==> src/rtl/truth_table_pkg.sv <==
// ============================================================================
// Module  : truth_table_pkg
// Brief   : Shared types and constants for the 3-input truth-table sweeper.
// Revision: 1.0 - initial release
// ============================================================================
`default_nettype none

package truth_table_pkg;

    localparam int TT_INPUTS = 3;
    localparam int TT_ROWS   = 8;
    localparam int TT_WIDTH  = 8;

    typedef enum logic [1:0] {
        IDLE   = 2'd0,
        SETTLE = 2'd1,
        SAMPLE = 2'd2,
        DONE   = 2'd3
    } tts_state_e;

    // Row 0 (vector 000) lands in the MSB so the table reads like a Cello hex ID.
    function automatic logic [TT_INPUTS-1:0] row_bit(input logic [TT_INPUTS-1:0] idx);
        return TT_INPUTS'(TT_ROWS - 1) - idx;
    endfunction

endpackage

`default_nettype wire

==> src/rtl/tts_settle_timer.sv <==
// ============================================================================
// Module  : tts_settle_timer
// Brief   : Loadable down-counter timing how long each input vector settles.
// Revision: 1.0 - initial release
// ============================================================================
`default_nettype none

module tts_settle_timer #(
    parameter int SETTLE_CYCLES = 16
) (
    input  logic clk,
    input  logic rst_n,
    input  logic load_i,
    input  logic en_i,
    output logic zero_o
);

    localparam int CNT_W = $clog2(SETTLE_CYCLES + 1);

    logic [CNT_W-1:0] cnt_q;
    logic [CNT_W-1:0] cnt_d;

    // Loading SETTLE_CYCLES-1 makes the zero flag rise on the last settle cycle.
    always_comb begin
        cnt_d = cnt_q;
        if (load_i) begin
            cnt_d = CNT_W'(SETTLE_CYCLES - 1);
        end else if (en_i && (cnt_q != '0)) begin
            cnt_d = cnt_q - 1'b1;
        end
    end

    always_ff @(posedge clk or negedge rst_n) begin
        if (!rst_n) begin
            cnt_q <= '0;
        end else begin
            cnt_q <= cnt_d;
        end
    end

    assign zero_o = (cnt_q == '0);

endmodule

`default_nettype wire

==> src/rtl/truth_table_sweeper.sv <==
// ============================================================================
// Module  : truth_table_sweeper
// Brief   : Walks a 3-input gate through all 8 vectors, captures its truth
//           table and compares it with an expected ID. Define
//           TTS_MAJORITY_VOTE_EN for a 3-sample majority-voted capture.
// Revision: 1.0 - initial release
// ============================================================================
`default_nettype none

module truth_table_sweeper
    import truth_table_pkg::*;
#(
    parameter int SETTLE_CYCLES = 16
) (
    input  logic                clk,
    input  logic                rst_n,
    input  logic                start,
    input  logic                abort,
    input  logic [TT_WIDTH-1:0] expected,
    output logic                in1,
    output logic                in2,
    output logic                in3,
    input  logic                dut_out,
    output logic                busy,
    output logic                done,
    output logic [TT_WIDTH-1:0] table_out,
    output logic                pass,
    output logic [TT_WIDTH-1:0] mismatch_mask
);

    tts_state_e           state_q, state_d;
    logic [TT_INPUTS-1:0] idx_q, idx_d;
    logic [TT_INPUTS-1:0] vec_q, vec_d;
    logic [TT_WIDTH-1:0]  exp_q, exp_d;
    logic [TT_WIDTH-1:0]  table_q, table_d;
    logic                 pass_q, pass_d;
    logic [TT_WIDTH-1:0]  mask_q, mask_d;

    logic timer_load;
    logic timer_zero;
    logic sample_last;
    logic captured;

    tts_settle_timer #(
        .SETTLE_CYCLES (SETTLE_CYCLES)
    ) u_settle_timer (
        .clk    (clk),
        .rst_n  (rst_n),
        .load_i (timer_load),
        .en_i   (state_q == SETTLE),
        .zero_o (timer_zero)
    );

`ifdef TTS_MAJORITY_VOTE_EN
    logic [1:0] samp_cnt_q;
    logic [1:0] vote_q;

    // Two earlier samples are kept; the third comes straight from dut_out.
    always_ff @(posedge clk or negedge rst_n) begin
        if (!rst_n) begin
            samp_cnt_q <= '0;
            vote_q     <= '0;
        end else if (state_q == SAMPLE) begin
            samp_cnt_q <= samp_cnt_q + 2'd1;
            vote_q     <= {vote_q[0], dut_out};
        end else begin
            samp_cnt_q <= '0;
        end
    end

    assign sample_last = (samp_cnt_q == 2'd2);
    assign captured    = (vote_q[1] & vote_q[0]) | (vote_q[1] & dut_out) | (vote_q[0] & dut_out);
`else
    assign sample_last = 1'b1;
    assign captured    = dut_out;
`endif

    always_comb begin
        state_d    = state_q;
        idx_d      = idx_q;
        vec_d      = vec_q;
        exp_d      = exp_q;
        table_d    = table_q;
        pass_d     = pass_q;
        mask_d     = mask_q;
        timer_load = 1'b0;

        unique case (state_q)
            IDLE: begin
                if (start && !abort) begin
                    exp_d      = expected;
                    idx_d      = '0;
                    vec_d      = '0;
                    table_d    = '0;
                    pass_d     = 1'b0;
                    mask_d     = '0;
                    timer_load = 1'b1;
                    state_d    = SETTLE;
                end
            end
            SETTLE: begin
                if (abort) begin
                    state_d = IDLE;
                    idx_d   = '0;
                    vec_d   = '0;
                    pass_d  = 1'b0;
                    mask_d  = '0;
                end else if (timer_zero) begin
                    state_d = SAMPLE;
                end
            end
            SAMPLE: begin
                if (abort) begin
                    state_d = IDLE;
                    idx_d   = '0;
                    vec_d   = '0;
                    pass_d  = 1'b0;
                    mask_d  = '0;
                end else if (sample_last) begin
                    table_d[row_bit(idx_q)] = captured;
                    if (idx_q == TT_INPUTS'(TT_ROWS - 1)) begin
                        // Verdict is taken from the completed table so it is valid during DONE.
                        pass_d  = (table_d == exp_q);
                        mask_d  = table_d ^ exp_q;
                        vec_d   = '0;
                        idx_d   = '0;
                        state_d = DONE;
                    end else begin
                        idx_d      = idx_q + 1'b1;
                        vec_d      = idx_q + 1'b1;
                        timer_load = 1'b1;
                        state_d    = SETTLE;
                    end
                end
            end
            DONE: begin
                state_d = IDLE;
            end
            default: begin
                state_d = IDLE;
            end
        endcase
    end

    always_ff @(posedge clk or negedge rst_n) begin
        if (!rst_n) begin
            state_q <= IDLE;
            idx_q   <= '0;
            vec_q   <= '0;
            exp_q   <= '0;
            table_q <= '0;
            pass_q  <= 1'b0;
            mask_q  <= '0;
        end else begin
            state_q <= state_d;
            idx_q   <= idx_d;
            vec_q   <= vec_d;
            exp_q   <= exp_d;
            table_q <= table_d;
            pass_q  <= pass_d;
            mask_q  <= mask_d;
        end
    end

    assign {in1, in2, in3} = vec_q;
    assign busy            = (state_q == SETTLE) || (state_q == SAMPLE);
    assign done            = (state_q == DONE);
    assign table_out       = table_q;
    assign pass            = pass_q;
    assign mismatch_mask   = mask_q;

endmodule

`default_nettype wire

==> config.mk <==
export PLATFORM = ihp-sg13g2
export DESIGN_NAME = truth_table_sweeper
export DESIGN_NICKNAME = d
export VERILOG_FILES = /design/src/rtl/truth_table_pkg.sv /design/src/rtl/tts_settle_timer.sv /design/src/rtl/truth_table_sweeper.sv
export SDC_FILE = /design/constraint.sdc
export NUM_CORES = 1
export LEC_CHECK = 0
export BUFFER_PORTS_ARGS = -buffer_cell sg13g2_buf_4
export CAP_MARGIN = 20
export CORE_MARGIN = 20
export CORE_UTILIZATION = 24
export CTS_CLUSTER_SIZE = 4
export DETAILED_ROUTE_END_ITERATION = 8
export GPL_TIMING_DRIVEN = 0
export SYNTH_ARGS = -nofsm -noshare
export SYNTH_HDL_FRONTEND = slang
export SYNTH_SLANG_ARGS = --single-unit
==> constraint.sdc <==
create_clock -name clk -period 3.4 [get_ports clk]
set_input_delay 0.68 -clock clk [delete_from_list [all_inputs] [get_ports clk]]
set_output_delay 0.68 -clock clk [all_outputs]
set_load 0.02 [all_outputs]
==> flow_summary_export.csv <==
group,metric,value,unit
route,drc,0,
pwr,combinationalPowerShare,10.5,%
setup_path,worst_setup_path_start_kind,"register",
logic_synthesis,synth_top_area_cell,"dfrbpq_1",
grt,grt_pass1_vias,1464,
floorplan,die_h,157,um
place,gp_congestion,0.465,
setup_path,crit_type,"reg2out",
timing,max_slew.worst_pin.slew,0.369,ns
hold_path,hold_start,"mismatch_mask[6]$_DFFE_PN0P_",
timing,setup_viol,0,
floorplan,die_area,0.0247,mm^2
setup_path,reg2reg_depth,9,
logic_synthesis,yosysMostFrequentCell,"dfrbpq_1",
cts,post_cts_resized,0,
setup_path,arrival,1.05,ns
route,ant_nets,0,
logic_synthesis,syn_area,0.00330,mm^2
floorplan,tapCellCount,0,
floorplan,pin_count,35,
layout,area_growth,22.4,%
cts,cts_hold_buf,0,
place,dp_hpwl,5240,um
floorplan,start_util,24.9,%
setup_path,path_max_fanout,8,
pwr,p_sw,160,uW
timing,max_freq,578,MHz
logic_synthesis,synth.top_cells.by_count,"dfrbpq_1 (35), o21ai_1 (31), nand2_1 (19), mux2_1 (15), xnor2_1 (10)",
grt,overflow,0,
logic_synthesis,synth_seq_area_share,52.0,%
layout,nNetsFinal,251,
cts,root_buffer,"buf_4",
pwr,clock_power_share,22.5,%
hold_path,hp-class,"reg2reg",
floorplan,coreArea,0.0132,mm^2
route,post_drt_via_cell_ratio,5.88,
logic_synthesis,synth_ff_type,"dfrbpq_1",
timing,fin_setup_tns,0,ns
pwr,power.total,904,uW
timing,finalHoldViolCount,0,
logic_synthesis,synthDominantCellAreaShare,52.0,%
job,drv_cap,0,
layout,design_area,0.00404,mm^2
timing,min_period,1.73,ns
logic_synthesis,synth_area_per_cell,18.3,um^2
route,routed_wl,6590,um
logic_synthesis,yosysWarnings,1,
place,port_buffers,33,
pwr,power_frac_seq,67.0,%
logic_synthesis,postSynthCellCount,180,
hold_path,min_path_cells,2,
route,wire_per_inst,27.3,um
place,place_inst,227,
timing,finalMaxSlewViolations,0,
layout,fin_cells,241,
outcome,status,"complete, no violations",
pwr,p_int,743,uW
setup_path,r2r_start,"state_q[1]$_DFFE_PN0P_",
grt,antenna_found_initial,0,
logic_synthesis,synth_area_leaders,"dfrbpq_1 (52%), o21ai_1 (8.5%), mux2_1 (8.3%)",
timing,rsz0062_at_grt,"no",
timing,timing.final.crit_share,50.9,%
route,firstDrtPassIters,4,
floorplan,fp.dieW,157,um
floorplan,num_rows,30,
route,drt_iter0_markers,71,
logic_synthesis,synth_cell_type_count,27,
grt,grt_start_max_net_pins,9,
cts,cts_setup_buffers,0,
pwr,powerDensity,224,mW/mm^2
timing,drv_fanout,0,
setup_path,critPathRequiredTime,2.72,ns
grt,grt_usage,3.79,%
pwr,swShare,17.7,%
setup_path,r2r_end,"mismatch_mask[0]$_DFFE_PN0P_",
cts,clk_latency,0.23,ns
pwr,cellLeakagePower,597,nW
setup_path,r2r_slack,1.96,ns
cts,cts_tree,"done",
hold_path,hold_path_end,"mismatch_mask[6]$_DFFE_PN0P_",
cts,cts_sinks,35,
logic_synthesis,syn_nets,193,
cts,h-tree-depth,3,
layout,drive_gt1_share,22.4,%
timing,skew,0.00394,ns
place,place_area,0.00388,mm^2
cts,clock_path_buffers,2,
timing,max_slew_margin,85.3,%
setup_path,worstSetupEndpointType,"output pin",
cts,numCtsBuffers,9,
logic_synthesis,ys_ff_latch,35,
route,vias,1417,
layout,diodes,0,
cts,clkTransAtPathRegs,0.04,ns
grt,grt_pass1_wl,9940,um
layout,final_util,30.5,%
pwr,irDropWorstVdd,8.86,mV
-- worst max-delay path by stage --
stage	depth (start not counted)	endpoint	start
after floorplan	6	table_out[0]$_DFFE_PN0P_	abort
after global placement	7	table_out[0]$_DFFE_PN0P_	abort
after detailed placement	7	table_out[1]$_DFFE_PN0P_	abort
after CTS	5	busy	state_q[1]$_DFFE_PN0P_
after global routing	5	busy	state_q[1]$_DFFE_PN0P_
final	5	busy	state_q[1]$_DFFE_PN0P_
-- power groups by stage --
stage | clock, mW | combinational, mW | sequential (mW)
3_3_place_gp | 0 | 0.0907 | 0.611
2_1_floorplan | 0 | 0.0637 | 0.609
4_1_cts | 0.210 | 0.0964 | 0.605
3_5_place_dp | 0 | 0.0958 | 0.612
6_report | 0.203 | 0.0950 | 0.605
5_1_grt | 0.227 | 0.104 | 0.606
-- layout by cell type (no fill, tap or decap), drive strengths merged, types with 2 or more instances in the layout --
master	n
a21oi	8
and2	7
buf	62
dfrbpq	35
inv	13
mux2	16
nand2	20
nand2b	9
nand3	5
nand3b	3
nand4	2
nor2	8
nor3	4
o21ai	31
or2	4
xnor2	10
-- cell families after synthesis --
logic type	count (synthesis)	synth area share, %
compound gates	41	11.5
flops	35	52.0
simple gates	64	17.3
buf+inv	14	6.00
xor+xnor	10	4.40
mux	16	8.86
-- critical path: stages, from the launching register on --
cell,delay [ns]
dfrbpq_1,0.20
buf_8,0.08
buf_1,0.16
nand2b_1,0.15
nand2_1,0.11
buf_4,0.11
-- stage by stage --
| step | hold WS [ns] | setup WS, ns |
|---|---|---|
| 3_5_place_dp | 0.279 | 1.72 |
| 2_1_floorplan | 0.266 | 1.98 |
| 3_3_place_gp | 0.274 | 1.73 |
| 5_1_grt | 0.305 | 1.59 |
| 4_1_cts | 0.291 | 1.67 |
| 6_report | 0.287 | 1.67 |
-- layer usage --
| layer | routed length [um] | track usage (%) | vias to the layer above |
|---|---|---|---|
| Metal5 | 0 | 0 | - |
| Metal4 | 46 | 0 | 0 |
| Metal1 | - | - | 764 |
| Metal3 | 2880 | 5.97 | 10 |
| Metal2 | 3660 | 9.61 | 643 |
-- state kept, by name (all words and copies together), names as in the netlist --
register / flops
u_settle_timer.cnt_q: 5
state_q: 2
table_out: 8
pass: 1
vec_q: 3
exp_q: 8
mismatch_mask: 8
-- layout make-up --
| class | count | area [um^2] |
|---|---|---|
| plain buffers | 6 | 154 |
| flip-flops and latches | 35 | 1710 |
| fillers | 885 | 9190 |
| clock buffers | 9 | 131 |
| inverters | 8 | 43.5 |
| multi-input cells | 131 | 1390 |
| repair buffers | 47 | 581 |
| clock inverters | 5 | 27.2 |
Note: power is estimated with default switching activity, not from simulation.
